--- src/rtl/conv_param_loader_if.sv ---
// Byte-stream handshake plus weight/bias memory write ports of the conv parameter loader.
// slave = loader side, master = host/memory side.
`ifndef PARSIZE
`define PARSIZE 16
`endif

interface conv_param_loader_if #(
    parameter int TAPS    = 9,
    parameter int PARSIZE = `PARSIZE
);
    logic [7:0]              in_data;
    logic                    in_valid;
    logic                    in_ready;
    logic                    wr_w_en;
    logic [11:0]             wr_w_addr;
    logic [TAPS*PARSIZE-1:0] wr_w_data;
    logic                    wr_b_en;
    logic [6:0]              wr_b_addr;
    logic [PARSIZE-1:0]      wr_b_data;

    modport master (
        output in_data, in_valid,
        input  in_ready, wr_w_en, wr_w_addr, wr_w_data, wr_b_en, wr_b_addr, wr_b_data
    );

    modport slave (
        input  in_data, in_valid,
        output in_ready, wr_w_en, wr_w_addr, wr_w_data, wr_b_en, wr_b_addr, wr_b_data
    );
endinterface

--- src/rtl/conv_param_loader.sv ---
// Streams little-endian 16-bit parameters into the conv weight rows and bias entries.
// Optional PARAM_CHECKSUM_EN: one trailing byte checked against the mod-256 sum of the stream.
`ifndef PARSIZE
`define PARSIZE 16
`endif

module conv_param_loader #(
    parameter int W_ROWS = 2576,
    parameter int B_ROWS = 112,
    parameter int TAPS   = 9
) (
    input  logic                 clk,
    input  logic                 rst_n,
    input  logic                 start,
    conv_param_loader_if.slave   bus,
    output logic                 busy,
    output logic                 done,
    output logic                 err
);
    localparam int PW = `PARSIZE;

`ifdef PARAM_CHECKSUM_EN
    typedef enum logic [2:0] {S_IDLE, S_WEIGHT, S_BIAS, S_CHECK, S_DONE} state_t;
`else
    typedef enum logic [2:0] {S_IDLE, S_WEIGHT, S_BIAS, S_DONE} state_t;
`endif

    state_t                 state_reg, state_next;
    logic                   hi_phase_reg;
    logic [7:0]             lo_byte_reg;
    logic [3:0]             tap_cnt_reg;
    logic [11:0]            row_cnt_reg;
    logic [6:0]             bias_cnt_reg;
    logic [(TAPS-1)*PW-1:0] row_buf_reg;
    logic                   wr_w_en_reg, wr_b_en_reg;
    logic [11:0]            wr_w_addr_reg;
    logic [TAPS*PW-1:0]     wr_w_data_reg;
    logic [6:0]             wr_b_addr_reg;
    logic [PW-1:0]          wr_b_data_reg;
    logic                   err_reg;

    logic          accept;
    logic          load_start;
    logic          tap_last, row_last, bias_last;
    logic [PW-1:0] word;

    assign accept     = bus.in_valid && bus.in_ready;
    assign load_start = start && (state_reg == S_IDLE || state_reg == S_DONE);
    assign tap_last   = (tap_cnt_reg == 4'(TAPS - 1));
    assign row_last   = (row_cnt_reg == 12'(W_ROWS - 1));
    assign bias_last  = (bias_cnt_reg == 7'(B_ROWS - 1));
    assign word       = {bus.in_data, lo_byte_reg};

    always_ff @(posedge clk or negedge rst_n) begin
        if (!rst_n) begin
            state_reg <= S_IDLE;
        end else begin
            state_reg <= state_next;
        end
    end

    always_comb begin
        state_next   = state_reg;
        bus.in_ready = 1'b0;
        busy         = 1'b0;
        done         = 1'b0;
        case (state_reg)
            S_IDLE, S_DONE: begin
                done = (state_reg == S_DONE);
                if (start) state_next = S_WEIGHT;
            end
            S_WEIGHT: begin
                bus.in_ready = 1'b1;
                busy         = 1'b1;
                if (accept && hi_phase_reg && tap_last && row_last) state_next = S_BIAS;
            end
            S_BIAS: begin
                bus.in_ready = 1'b1;
                busy         = 1'b1;
                if (accept && hi_phase_reg && bias_last) begin
`ifdef PARAM_CHECKSUM_EN
                    state_next = S_CHECK;
`else
                    state_next = S_DONE;
`endif
                end
            end
`ifdef PARAM_CHECKSUM_EN
            S_CHECK: begin
                bus.in_ready = 1'b1;
                busy         = 1'b1;
                if (accept) state_next = S_DONE;
            end
`endif
            default: state_next = S_IDLE;
        endcase
    end

`ifdef PARAM_CHECKSUM_EN
    logic [7:0] sum_reg;
`endif

    always_ff @(posedge clk or negedge rst_n) begin
        if (!rst_n) begin
            hi_phase_reg  <= 1'b0;
            lo_byte_reg   <= '0;
            tap_cnt_reg   <= '0;
            row_cnt_reg   <= '0;
            bias_cnt_reg  <= '0;
            row_buf_reg   <= '0;
            wr_w_en_reg   <= 1'b0;
            wr_b_en_reg   <= 1'b0;
            wr_w_addr_reg <= '0;
            wr_w_data_reg <= '0;
            wr_b_addr_reg <= '0;
            wr_b_data_reg <= '0;
            err_reg       <= 1'b0;
`ifdef PARAM_CHECKSUM_EN
            sum_reg       <= '0;
`endif
        end else begin
            wr_w_en_reg <= 1'b0;
            wr_b_en_reg <= 1'b0;
            if (load_start) begin
                hi_phase_reg <= 1'b0;
                tap_cnt_reg  <= '0;
                row_cnt_reg  <= '0;
                bias_cnt_reg <= '0;
                err_reg      <= 1'b0;
`ifdef PARAM_CHECKSUM_EN
                sum_reg      <= '0;
`endif
            end else if (accept && (state_reg == S_WEIGHT || state_reg == S_BIAS)) begin
`ifdef PARAM_CHECKSUM_EN
                sum_reg <= sum_reg + bus.in_data;
`endif
                hi_phase_reg <= ~hi_phase_reg;
                if (!hi_phase_reg) begin
                    lo_byte_reg <= bus.in_data;
                end else if (state_reg == S_WEIGHT) begin
                    // Taps shift in from the top so tap 0 ends at the bottom of the row.
                    if (tap_last) begin
                        tap_cnt_reg   <= '0;
                        wr_w_en_reg   <= 1'b1;
                        wr_w_addr_reg <= row_cnt_reg;
                        wr_w_data_reg <= {word, row_buf_reg};
                        if (!row_last) row_cnt_reg <= row_cnt_reg + 12'd1;
                    end else begin
                        tap_cnt_reg <= tap_cnt_reg + 4'd1;
                        row_buf_reg <= {word, row_buf_reg[(TAPS-1)*PW-1:PW]};
                    end
                end else begin
                    wr_b_en_reg   <= 1'b1;
                    wr_b_addr_reg <= bias_cnt_reg;
                    wr_b_data_reg <= word;
                    if (!bias_last) bias_cnt_reg <= bias_cnt_reg + 7'd1;
                end
            end
`ifdef PARAM_CHECKSUM_EN
            else if (accept && state_reg == S_CHECK) begin
                err_reg <= (bus.in_data != sum_reg);
            end
`endif
        end
    end

    assign bus.wr_w_en   = wr_w_en_reg;
    assign bus.wr_w_addr = wr_w_addr_reg;
    assign bus.wr_w_data = wr_w_data_reg;
    assign bus.wr_b_en   = wr_b_en_reg;
    assign bus.wr_b_addr = wr_b_addr_reg;
    assign bus.wr_b_data = wr_b_data_reg;

`ifdef PARAM_CHECKSUM_EN
    assign err = err_reg;
`else
    assign err = 1'b0;
`endif
endmodule
--- src/flat_wrapper.sv ---
// flat-port wrapper written by rule: the top's interface ports become plain ports
module conv_param_loader_flat 
#(
    parameter int W_ROWS = 2576,
    parameter int B_ROWS = 112,
    parameter int TAPS   = 9
)
  (clk, rst_n, start, busy, done, err, bus_in_data, bus_in_valid, bus_in_ready, bus_wr_w_en, bus_wr_w_addr, bus_wr_w_data, bus_wr_b_en, bus_wr_b_addr, bus_wr_b_data);
  conv_param_loader_if #(.TAPS(TAPS)) bus_i ();
  input  logic clk;
  input  logic rst_n;
  input  logic start;
  output logic busy;
  output logic done;
  output logic err;
  input wire logic [$bits(bus_i.in_data)-1:0] bus_in_data;
  input wire logic [$bits(bus_i.in_valid)-1:0] bus_in_valid;
  output wire logic [$bits(bus_i.in_ready)-1:0] bus_in_ready;
  output wire logic [$bits(bus_i.wr_w_en)-1:0] bus_wr_w_en;
  output wire logic [$bits(bus_i.wr_w_addr)-1:0] bus_wr_w_addr;
  output wire logic [$bits(bus_i.wr_w_data)-1:0] bus_wr_w_data;
  output wire logic [$bits(bus_i.wr_b_en)-1:0] bus_wr_b_en;
  output wire logic [$bits(bus_i.wr_b_addr)-1:0] bus_wr_b_addr;
  output wire logic [$bits(bus_i.wr_b_data)-1:0] bus_wr_b_data;
  assign bus_i.in_data = bus_in_data;
  assign bus_i.in_valid = bus_in_valid;
  assign bus_in_ready = bus_i.in_ready;
  assign bus_wr_w_en = bus_i.wr_w_en;
  assign bus_wr_w_addr = bus_i.wr_w_addr;
  assign bus_wr_w_data = bus_i.wr_w_data;
  assign bus_wr_b_en = bus_i.wr_b_en;
  assign bus_wr_b_addr = bus_i.wr_b_addr;
  assign bus_wr_b_data = bus_i.wr_b_data;
  conv_param_loader #(.W_ROWS(W_ROWS), .B_ROWS(B_ROWS), .TAPS(TAPS)) u_core (.clk(clk), .rst_n(rst_n), .start(start), .bus(bus_i), .busy(busy), .done(done), .err(err));
endmodule
--- config.mk ---
export PLATFORM = asap7
export DESIGN_NAME = conv_param_loader_flat
export DESIGN_NICKNAME = d
export VERILOG_FILES = /design/src/rtl/conv_param_loader_if.sv /design/src/rtl/conv_param_loader.sv /design/src/flat_wrapper.sv
export SDC_FILE = /design/constraint.sdc
export NUM_CORES = 1
export LEC_CHECK = 0
export BUFFER_PORTS_ARGS = -buffer_cell BUFx2_ASAP7_75t_R
export CORE_MARGIN = 1.2
export CORE_UTILIZATION = 50
export CORNER = BC
export DETAILED_ROUTE_END_ITERATION = 16
export PLACE_DENSITY = 0.72
export SLEW_MARGIN = 20
export SYNTH_ARGS = -nofsm -noshare
export SYNTH_HDL_FRONTEND = slang
export SYNTH_SLANG_ARGS = --single-unit
--- constraint.sdc ---
# times in ps, capacitances in fF
create_clock -name clk -period 590 [get_ports clk]
set_input_delay 118 -clock clk [delete_from_list [all_inputs] [get_ports clk]]
set_output_delay 118 -clock clk [all_outputs]
set_load 2 [all_outputs]
==> results of run 1 <==
[placed cells by master (no fill, tap or decap), types with 2 or more instances in the layout]
cell	netlist	routed
BUFx2_ASAP7_75t_R	59	210
AND2x2_ASAP7_75t_R	13	13
NAND3x1_ASAP7_75t_R	3	3
TIEHIx1_ASAP7_75t_R	1	343
DFFASRHQNx1_ASAP7_75t_R	343	343
BUFx4_ASAP7_75t_R	0	5
INVx1_ASAP7_75t_R	198	198
OR3x2_ASAP7_75t_R	2	3
INVx2_ASAP7_75t_R	3	2
NAND2x2_ASAP7_75t_R	1	2
OA211x2_ASAP7_75t_R	3	3
OA21x2_ASAP7_75t_R	166	166
BUFx3_ASAP7_75t_R	31	9
AO21x1_ASAP7_75t_R	50	50
OR5x1_ASAP7_75t_R	2	2
OA31x2_ASAP7_75t_R	2	2
BUFx8_ASAP7_75t_R	0	42
NOR2x1_ASAP7_75t_R	21	21
AND3x1_ASAP7_75t_R	140	140
OR4x1_ASAP7_75t_R	7	7
NOR3x1_ASAP7_75t_R	3	3
AOI211x1_ASAP7_75t_R	3	3
BUFx6f_ASAP7_75t_R	2	9
XNOR2x2_ASAP7_75t_R	3	3
AND3x2_ASAP7_75t_R	2	2
NAND2x1_ASAP7_75t_R	166	165
OR2x2_ASAP7_75t_R	2	2
BUFx16f_ASAP7_75t_R	0	2
OAI21x1_ASAP7_75t_R	4	4
OR3x1_ASAP7_75t_R	10	9
AND4x1_ASAP7_75t_R	9	8
AOI21x1_ASAP7_75t_R	121	121
AO31x2_ASAP7_75t_R	2	2
[worst max path at each step]
stage / from / cells past startpoint / slack (ps) / endpoint
final: u_core.tap_cnt_reg[2]$_DFFE_PN0P_ / 6 / 169 / u_core.bus.wr_w_data[63]$_DFFE_PN0P_
after global routing: u_core.tap_cnt_reg[2]$_DFFE_PN0P_ / 6 / 161 / u_core.bus.wr_w_data[63]$_DFFE_PN0P_
after CTS: u_core.tap_cnt_reg[2]$_DFFE_PN0P_ / 6 / 205 / u_core.bus.wr_w_data[90]$_DFFE_PN0P_
after detailed placement: bus_in_valid / 6 / 148 / u_core.row_buf_reg[52]$_DFFE_PN0P_
after global placement: bus_in_valid / 6 / 148 / u_core.row_buf_reg[28]$_DFFE_PN0P_
after floorplan: bus_in_valid / 7 / 332 / u_core.row_cnt_reg[5]$_DFFE_PN0P_
[cell families (layout without fill, tap and decap cells)]
kind of cell,count (synthesis),after routing,share of synthesized area [%]
and+or+nand+nor,385,385,15.8
DFF,343,343,59.1
AOI/OAI and AO/OA,352,352,17.2
other,2,344,0.0398
xor gates and xnor gates,4,4,0.292
buffers and inverters,295,481,7.51
[per-layer routing]
metal / up-vias / global-route usage [%] / part of all wire, %
M2: 7991 / 23.3 / 37
M4: 164 / 2.82 / 10
M3: 825 / 19.7 / 50
M5: 2 / 2.46 / 3.3
M1: 5098 / - / -
M6: 0 / 0 / 0
M7: - / 0 / 0
[cell type report]
cell class	count	area, µm²
fill	2310	176
sequential	343	130
multi-input combinational	741	73.3
timing repair buffer	215	17.1
tie	344	15.0
clock buffer	64	9.52
inverter	201	8.89
tap	154	4.49
clock inverter	1	0.0729
[critical path, cell delays in order (launching register included)]
cell                     delay, ps
DFFASRHQNx1_ASAP7_75t_R         56
AND4x1_ASAP7_75t_R              55
NAND2x2_ASAP7_75t_R             70
INVx6_ASAP7_75t_R               51
BUFx6f_ASAP7_75t_R              54
NAND2x1_ASAP7_75t_R             16
OA21x2_ASAP7_75t_R              18
[power groups by stage]
stage	Combinational, µW	Sequential [µW]	Clock, µW
2_1_floorplan	414	1170	0
3_3_place_gp	502	1220	0
3_5_place_dp	509	1220	0
4_1_cts	511	1210	706
5_1_grt	540	1220	735
6_report	514	1210	700
[through the flow]
step                      instances  cell area [µm²]  hold WS [ps]  worst slack, ps
after floorplan                1723              235          38.2              332
after global placement         1996              248          39.6              148
after detailed placement       1996              248          39.9              148
after CTS                      2061              258          40.1              205
after global routing           2063              258          42.1              161
final                          2063              258          40.1              169
==> out/qor.yml, run 1 <==
run_status: "complete, no violations"
tns_ps: 0
p_leak_uw: 0.133
max_freq_ghz: 2.37
coreArea_um2: 434
worst_case_register_to_register_setup_slack_ps: 169
initial_core_util_pct: 50.6
design.final.nets: 1897
power_switching_share_pct: 33.7
holdCritPathClass: "reg2reg"
worst-endpoint-arrival_ps: 480
grt_start_max_net_pins: 147
cp-start-kind: "flop"
most_frequently_used_cell_type_in_the_post_synthesis_netlist: "DFFASRHQNx1_ASAP7_75t_R"
hold_buffers: 0
dr_total_vias: 14100
yosysTopAreaCell: "DFFASRHQNx1_ASAP7_75t_R"
final_layout_size_suffix_gt1_share_pct: 25.5
gate_count_post_synth: 1381
drtIter0Drc: 474
yosysSeqAreaShare_pct: 59.1
rsz0062_at_grt: "no"
cts_buffer_depth: 3
track_usage_pct: 9.80
period_minus_slack_ps: 421
power_switching_uw: 815
drt_pre_antenna_iters: 4
dominantRegCellSynth: "DFFASRHQNx1_ASAP7_75t_R"
min_to: "u_core.bus.wr_w_addr[0]$_DFFE_PN0P_"
maxCapViolCount: 0
largest_reg_flops: 144
pwr_density_cell_mw_per_mm2: 9370
worst_slew_pin_slew_ps: 237
remaining_drc_errors: 0
type_of_the_setup_path_with_the_least_slack: "reg2reg"
worst_setup_hold_path_clk_slew_ps: 12
clock_group_share_of_total_power_pct: 28.9
worst_ep_required_time_ps: 648
antenna_cells_inserted: 0
worst_setup_path_end_kind: "flop"
highest_ir_drop_seen_on_vdd_mv: 3.21
synth_area_um2: 220
finalHoldViolations: 0
worstHoldPathCells: 1
clk_latency_ps: 74
htreeDepth: 2
timing.clock.skew_ps: 5.66
post_cts.resized_instances: 0
clock-sinks: 343
core.rowCount: 77
cts_root_buffer: "BUFx4_ASAP7_75t_R"
ys_ff_latch: 343
cell_internal_pwr_uw: 1610
die_h_um: 23.4
maxSlewViolCount: 0
drt-total-wl_um: 4410
post-route-util_pct: 59.5
cts_made_buffers: 39
combinationalPowerShare_pct: 21.2
postCtsSetupRepairBufs: 0
drt.antenna.violating_nets: 0
vias_per_cell: 6.83
portion_of_synthesized_cell_area_occupied_by_the_leading_cell_type_pct: 59.1
drt_m2_wl_um: 1640
syn_to_layout_area_delta_pct: 17.5
die_area_um2: 546
synth_top_cells_by_count: "DFFASRHQNx1_ASAP7_75t_R, INVx1_ASAP7_75t_R, NAND2x1_ASAP7_75t_R, OA21x2_ASAP7_75t_R, AND3x1_ASAP7_75t_R"
yosys_warnings: 1
top_level_ports: 197
gr_overflow_total: 0
setup_viol_count_final: 0
fp.dieW_um: 23.4
r2r_start: "u_core.tap_cnt_reg[2]$_DFFE_PN0P_"
port_buffers: 195
number_of_global_route_vias_before_repair: 12900
m3WireLength_um: 2190
post-dp-hpwl_um: 3030
gp_congestion: 0.550
slew_headroom_pct: 26.0
worst_r2r_endpoint: "u_core.bus.wr_w_data[63]$_DFFE_PN0P_"
grt_pass1_wl_um: 6930
tritoncts: "done"
per_cell_routed_wire_length_um: 2.14
synth.top_cells.by_area: "DFFASRHQNx1_ASAP7_75t_R, OA21x2_ASAP7_75t_R, NAND2x1_ASAP7_75t_R"
syn_avg_cell_area_um2: 0.159
worst-path-max-fanout: 108
hold_start: "u_core.bus.wr_w_addr[0]$_DFFE_PN0P_"
totalPowerFinal_uw: 2420
yosys.cell_types.count: 39
power.sequential.fraction_pct: 49.9
m4_length_um: 439
final.period_utilization_pct: 71.4
ys_async_sr_fraction_pct: 100
ff2ff_path_depth: 6
No activity file was read; power rests on OpenSTA's default activity.
==> run 2: changes to the inputs <==
Clock period 590 ps to 399 ps, I/O delays scaled along.
==> out/qor.yml, run 2 (synthesis gave the netlist of run 1 again) <==
syn_to_layout_area_delta_pct: 17.7
grt_pass1_wl_um: 7030
antenna_cells_inserted: 0
worst_ep_required_time_ps: 456
timing.clock.skew_ps: 4.47
layout_setup_ws_ps: 84.9
initial_core_util_pct: 50.6
max_freq_ghz: 3.18
gr_overflow_total: 0
drt_pre_antenna_iters: 4
cp_slowest_cell: "DFFASRHQNx1_ASAP7_75t_R"
cts_buffer_depth: 3
highest_ir_drop_seen_on_vdd_mv: 4.60
most-common-layout-cells: "DFFASRHQNx1_ASAP7_75t_R, TIEHIx1_ASAP7_75t_R, BUFx2_ASAP7_75t_R"
crit_chain: "INVx2 -> AND4x2 -> NAND2x2 -> INVx6 -> BUFx3 -> OA21x2"
worst-path-max-fanout: 61
vias_per_cell: 6.89
worst-endpoint-arrival_ps: 371
tritoncts: "done"
top_level_ports: 197
track_usage_pct: 9.98
post-route-util_pct: 59.6
worst_setup_hold_path_clk_slew_ps: 11
drtIter0Drc: 350
die_area_um2: 546
crit_path_max_incr_delay_ps: 57
coreArea_um2: 434
run_status: "complete, no violations"
ff2ff_path_depth: 6
fp.dieW_um: 23.4
holdCritPathClass: "in2async"
cts_made_buffers: 40
gp_congestion: 0.557
drt.antenna.violating_nets: 0
cp-start-kind: "flop"
type_of_the_setup_path_with_the_least_slack: "reg2reg"
die_h_um: 23.4
core.rowCount: 77
p_leak_uw: 0.133
per_cell_routed_wire_length_um: 2.16
post_cts.resized_instances: 0
largest_reg_flops: 144
tns_ps: 0
clock-sinks: 343
hold_buffers: 0
drt-total-wl_um: 4460
number_of_global_route_vias_before_repair: 12900
dr_total_vias: 14200
fillerInstances: 2263
worst_slew_pin_slew_ps: 260
finalHoldViolations: 0
grt_start_max_net_pins: 146
post-dp-hpwl_um: 3050
clk_latency_ps: 73
worst_case_register_to_register_setup_slack_ps: 85
maxSlewViolCount: 0
pwr_density_cell_mw_per_mm2: 13900
maxCapViolCount: 0
htreeDepth: 2
final_layout_size_suffix_gt1_share_pct: 25.6
slew_headroom_pct: 18.7
r2r_start: "u_core.state_reg[0]$_DFFE_PN0P_"
remaining_drc_errors: 0
final.period_utilization_pct: 78.7
port_buffers: 195
preCtsSetupSlack_ps: 76.8
cts_root_buffer: "BUFx4_ASAP7_75t_R"
worst_r2r_endpoint: "u_core.bus.wr_w_data[100]$_DFFE_PN0P_"
setup_viol_count_final: 0
rsz0062_at_grt: "no"
worst_setup_path_end_kind: "flop"
design.final.nets: 1899
postCtsSetupRepairBufs: 0
period_minus_slack_ps: 314
==> run 2: through the flow <==
step	std cells	power (µW)	hold slack (ps)	instance area [µm²]
final	2067	3600	9.61	259
after global routing	2067	3720	3.56	259
after CTS	2067	3620	10.4	259
after detailed placement	1999	2550	40.8	248
after global placement	1999	2540	39.7	248
after floorplan	1723	2340	38.2	235
==> run 2: where the power goes <==
group	switching [µW]	internal (µW)	total, µW
clock network	452	619	1070
registers	333	1440	1780
logic	423	334	757
==> run 2: worst max path at each step <==
stage	start	slack (ps)	end
2_1_floorplan	bus_in_valid	180	u_core.row_cnt_reg[5]$_DFFE_PN0P_
3_3_place_gp	bus_in_valid	77	u_core.bus.wr_w_data[107]$_DFFE_PN0P_
3_5_place_dp	bus_in_valid	77	u_core.bus.wr_w_data[107]$_DFFE_PN0P_
4_1_cts	u_core.state_reg[0]$_DFFE_PN0P_	97	u_core.bus.wr_w_data[112]$_DFFE_PN0P_
5_1_grt	u_core.state_reg[0]$_DFFE_PN0P_	83	u_core.bus.wr_w_data[111]$_DFFE_PN0P_
6_report	u_core.state_reg[0]$_DFFE_PN0P_	85	u_core.bus.wr_w_data[100]$_DFFE_PN0P_
==> run 2: layout make-up <==
cell class / count / area (µm²) / area share, %
Clock inverter: 2 / 0.394 / 0.152
Timing Repair Buffer: 216 / 16.7 / 6.45
Sequential cell: 343 / 130 / 50.3
Tie cell: 344 / 15.0 / 5.82
Inverter: 201 / 8.89 / 3.44
Clock buffer: 66 / 9.91 / 3.83
Tap cell: 154 / 4.49 / 1.74
Multi-Input combinational cell: 741 / 73.3 / 28.3
==> run 2: routing by layer <==
layer	wire length (µm)	vias to the layer above	GRT usage, %	share of wire (%)
M7	0	-	0	0
M6	0	0	0	0
M5	137	0	2.33	3.1
M4	519	153	2.96	12
M3	2220	959	20.1	50
M2	1580	8024	23.8	35
M1	-	5104	-	-
==> run 2: critical path, delay by kind of cell, from the launching register on <==
| kind | cells | cell delay (ps) |
|---|---|---|
| flip-flops | 1 | 57 |
| AND/OR/NAND/NOR | 2 | 74 |
| AO/OA/AOI/OAI | 1 | 26 |
| buffers and inverters | 3 | 108 |
==> run 3: changes to the inputs <==
Settings changed: PLACE_DENSITY 0.72 to 0.74.
Clock period 399 ps to 280 ps, I/O delays scaled along.
==> out/qor.yml, run 3 (synthesis gave the netlist of run 1 again) <==
highest_ir_drop_seen_on_vdd_mv: 7.85
slew_headroom_pct: 65.1
cp-start-kind: "flop"
timing.clock.skew_ps: 4.40
fillerInstances: 2206
final_layout_size_suffix_gt1_share_pct: 26.0
track_usage_pct: 9.96
grt_pass1_wl_um: 7030
gp_congestion: 0.564
dr_total_vias: 14400
r2r_start: "u_core.state_reg[0]$_DFFE_PN0P_"
preCtsSetupSlack_ps: 45.5
type_of_the_setup_path_with_the_least_slack: "reg2reg"
crit_path_max_incr_delay_ps: 56
max_freq_ghz: 3.89
die_h_um: 23.4
tritoncts: "done"
drt.antenna.violating_nets: 0
coreArea_um2: 434
cp_slowest_cell: "DFFASRHQNx1_ASAP7_75t_R"
grt_start_max_net_pins: 77
worst_r2r_endpoint: "u_core.bus.wr_w_data[68]$_DFFE_PN0P_"
run_status: "complete, no violations"
timing.critical_path.from: "u_core.state_reg[0]$_DFFE_PN0P_"
drt_pre_antenna_iters: 4
cp_num_buf_inv: 3
holdCritPathClass: "in2async"
crit_chain: "INVx2 -> AND4x2 -> NAND2x2 -> INVx6 -> BUFx24 -> OA21x2"
final.period_utilization_pct: 91.9
dpl_cell_area_um2: 251
cp_top_family: "buffers and inverters"
syn_to_layout_area_delta_pct: 18.0
most-common-layout-cells: "DFFASRHQNx1_ASAP7_75t_R, TIEHIx1_ASAP7_75t_R, BUFx2_ASAP7_75t_R"
initial_core_util_pct: 50.6
fp.dieW_um: 23.4
period_minus_slack_ps: 257
p_leak_uw: 0.134
drt-total-wl_um: 4510
maxSlewViolCount: 0
antenna_cells_inserted: 0
register_area_um2: 130
die_area_um2: 546
totalPowerFinal_uw: 4960
post-route-cell-area_um2: 260
rsz0062_at_grt: "no"
cts_root_buffer: "BUFx4_ASAP7_75t_R"
cts_buffer_depth: 3
ff2ff_path_depth: 6
cts_made_buffers: 40
multiInputGateArea_um2: 73.3
htreeDepth: 2
pwr_density_cell_mw_per_mm2: 19100
top_level_ports: 197
worst_case_register_to_register_setup_slack_ps: 23
per_cell_routed_wire_length_um: 2.17
remaining_drc_errors: 0
maxCapViolCount: 0
worst_setup_path_end_kind: "flop"
timing.critical_path.to: "u_core.bus.wr_w_data[68]$_DFFE_PN0P_"
gr_overflow_total: 0
post-dp-hpwl_um: 3170
worst_slew_pin_slew_ps: 112
largest_reg_flops: 144
core.rowCount: 77
design.final.nets: 1924
cp_num_cells: 6
finalHoldViolations: 0
drtIter0Drc: 494
tns_ps: 0
worst-path-max-fanout: 61
setup_viol_count_final: 0
layout_setup_ws_ps: 22.6
vias_per_cell: 6.92
clk_latency_ps: 73
worst_ep_required_time_ps: 337
port_buffers: 195
clock-sinks: 343
number_of_global_route_vias_before_repair: 13100
worst-endpoint-arrival_ps: 314
worst_setup_hold_path_clk_slew_ps: 12
run 3: what timing repair did:
| item | CTS | global route |
|---|---|---|
| gates resized for setup | 0 | 0 |
| setup buffers | 0 | 0 |
| endpoints found under the hold margin | 56 | 3 |
| hold buffers | 10 | 2 |
run 3: worst min path at each step:
stage	from	endpoint	slack [ps]	cells after the start
6_report	rst_n	u_core.bus.wr_w_data[72]$_DFFE_PN0P_	11	3
5_1_grt	rst_n	u_core.bus.wr_w_data[66]$_DFFE_PN0P_	4	3
4_1_cts	bus_in_data[7]	u_core.row_buf_reg[127]$_DFFE_PN0P_	0.6	2
3_5_place_dp	u_core.row_buf_reg[14]$_DFFE_PN0P_	u_core.row_buf_reg[14]$_DFFE_PN0P_	41	1
3_3_place_gp	u_core.bus.wr_w_addr[0]$_DFFE_PN0P_	u_core.bus.wr_w_addr[0]$_DFFE_PN0P_	40	1
2_1_floorplan	u_core.bus.wr_w_addr[0]$_DFFE_PN0P_	u_core.bus.wr_w_addr[0]$_DFFE_PN0P_	38	1
run 3: routing by layer:
layer | part of all wire [%] | wire [µm] | global-route usage, %
M6 | 0 | 0 | 0
M7 | 0 | 0 | 0
M4 | 11 | 493 | 2.88
M3 | 50 | 2270 | 20.5
M2 | 36 | 1610 | 23.2
M5 | 3.0 | 137 | 2.33
run 3: per-stage QoR:
| step | cells | utilization [%] | hold slack [ps] |
|---|---|---|---|
| floorplan | 1723 | - | 38.2 |
| global placement | 2012 | 57.7 | 40.3 |
| detailed placement | 2012 | 57.7 | 40.9 |
| CTS | 2076 | 59.7 | 0.571 |
| global route | 2078 | 59.7 | 3.94 |
| finish | 2078 | 59.7 | 11.0 |
run 3: cell type report:
| cell class | count | share of cell area, % |
|---|---|---|
| Sequential cell | 343 | 50.1 |
| Multi-Input combinational cell | 741 | 28.2 |
| Timing Repair Buffer | 241 | 7.58 |
| Tie cell | 344 | 5.80 |
| Inverter | 201 | 3.43 |
| Clock buffer | 54 | 3.11 |
| Tap cell | 154 | 1.73 |
run 3: worst reg2reg max path: stages, from the launching register on:
cell and delay, ps:
DFFASRHQNx1_ASAP7_75t_R 56, INVx2_ASAP7_75t_R 15, AND4x2_ASAP7_75t_R 39, NAND2x2_ASAP7_75t_R 16, INVx6_ASAP7_75t_R 18, BUFx24_ASAP7_75t_R 40
OA21x2_ASAP7_75t_R 58
run 3: power by group:
group	switching, µW	leakage, µW	internal [µW]
combinational	604	0.0892	487
sequential	492	0.0383	2060
clock	611	0.00675	713
total	1710	0.134	3260
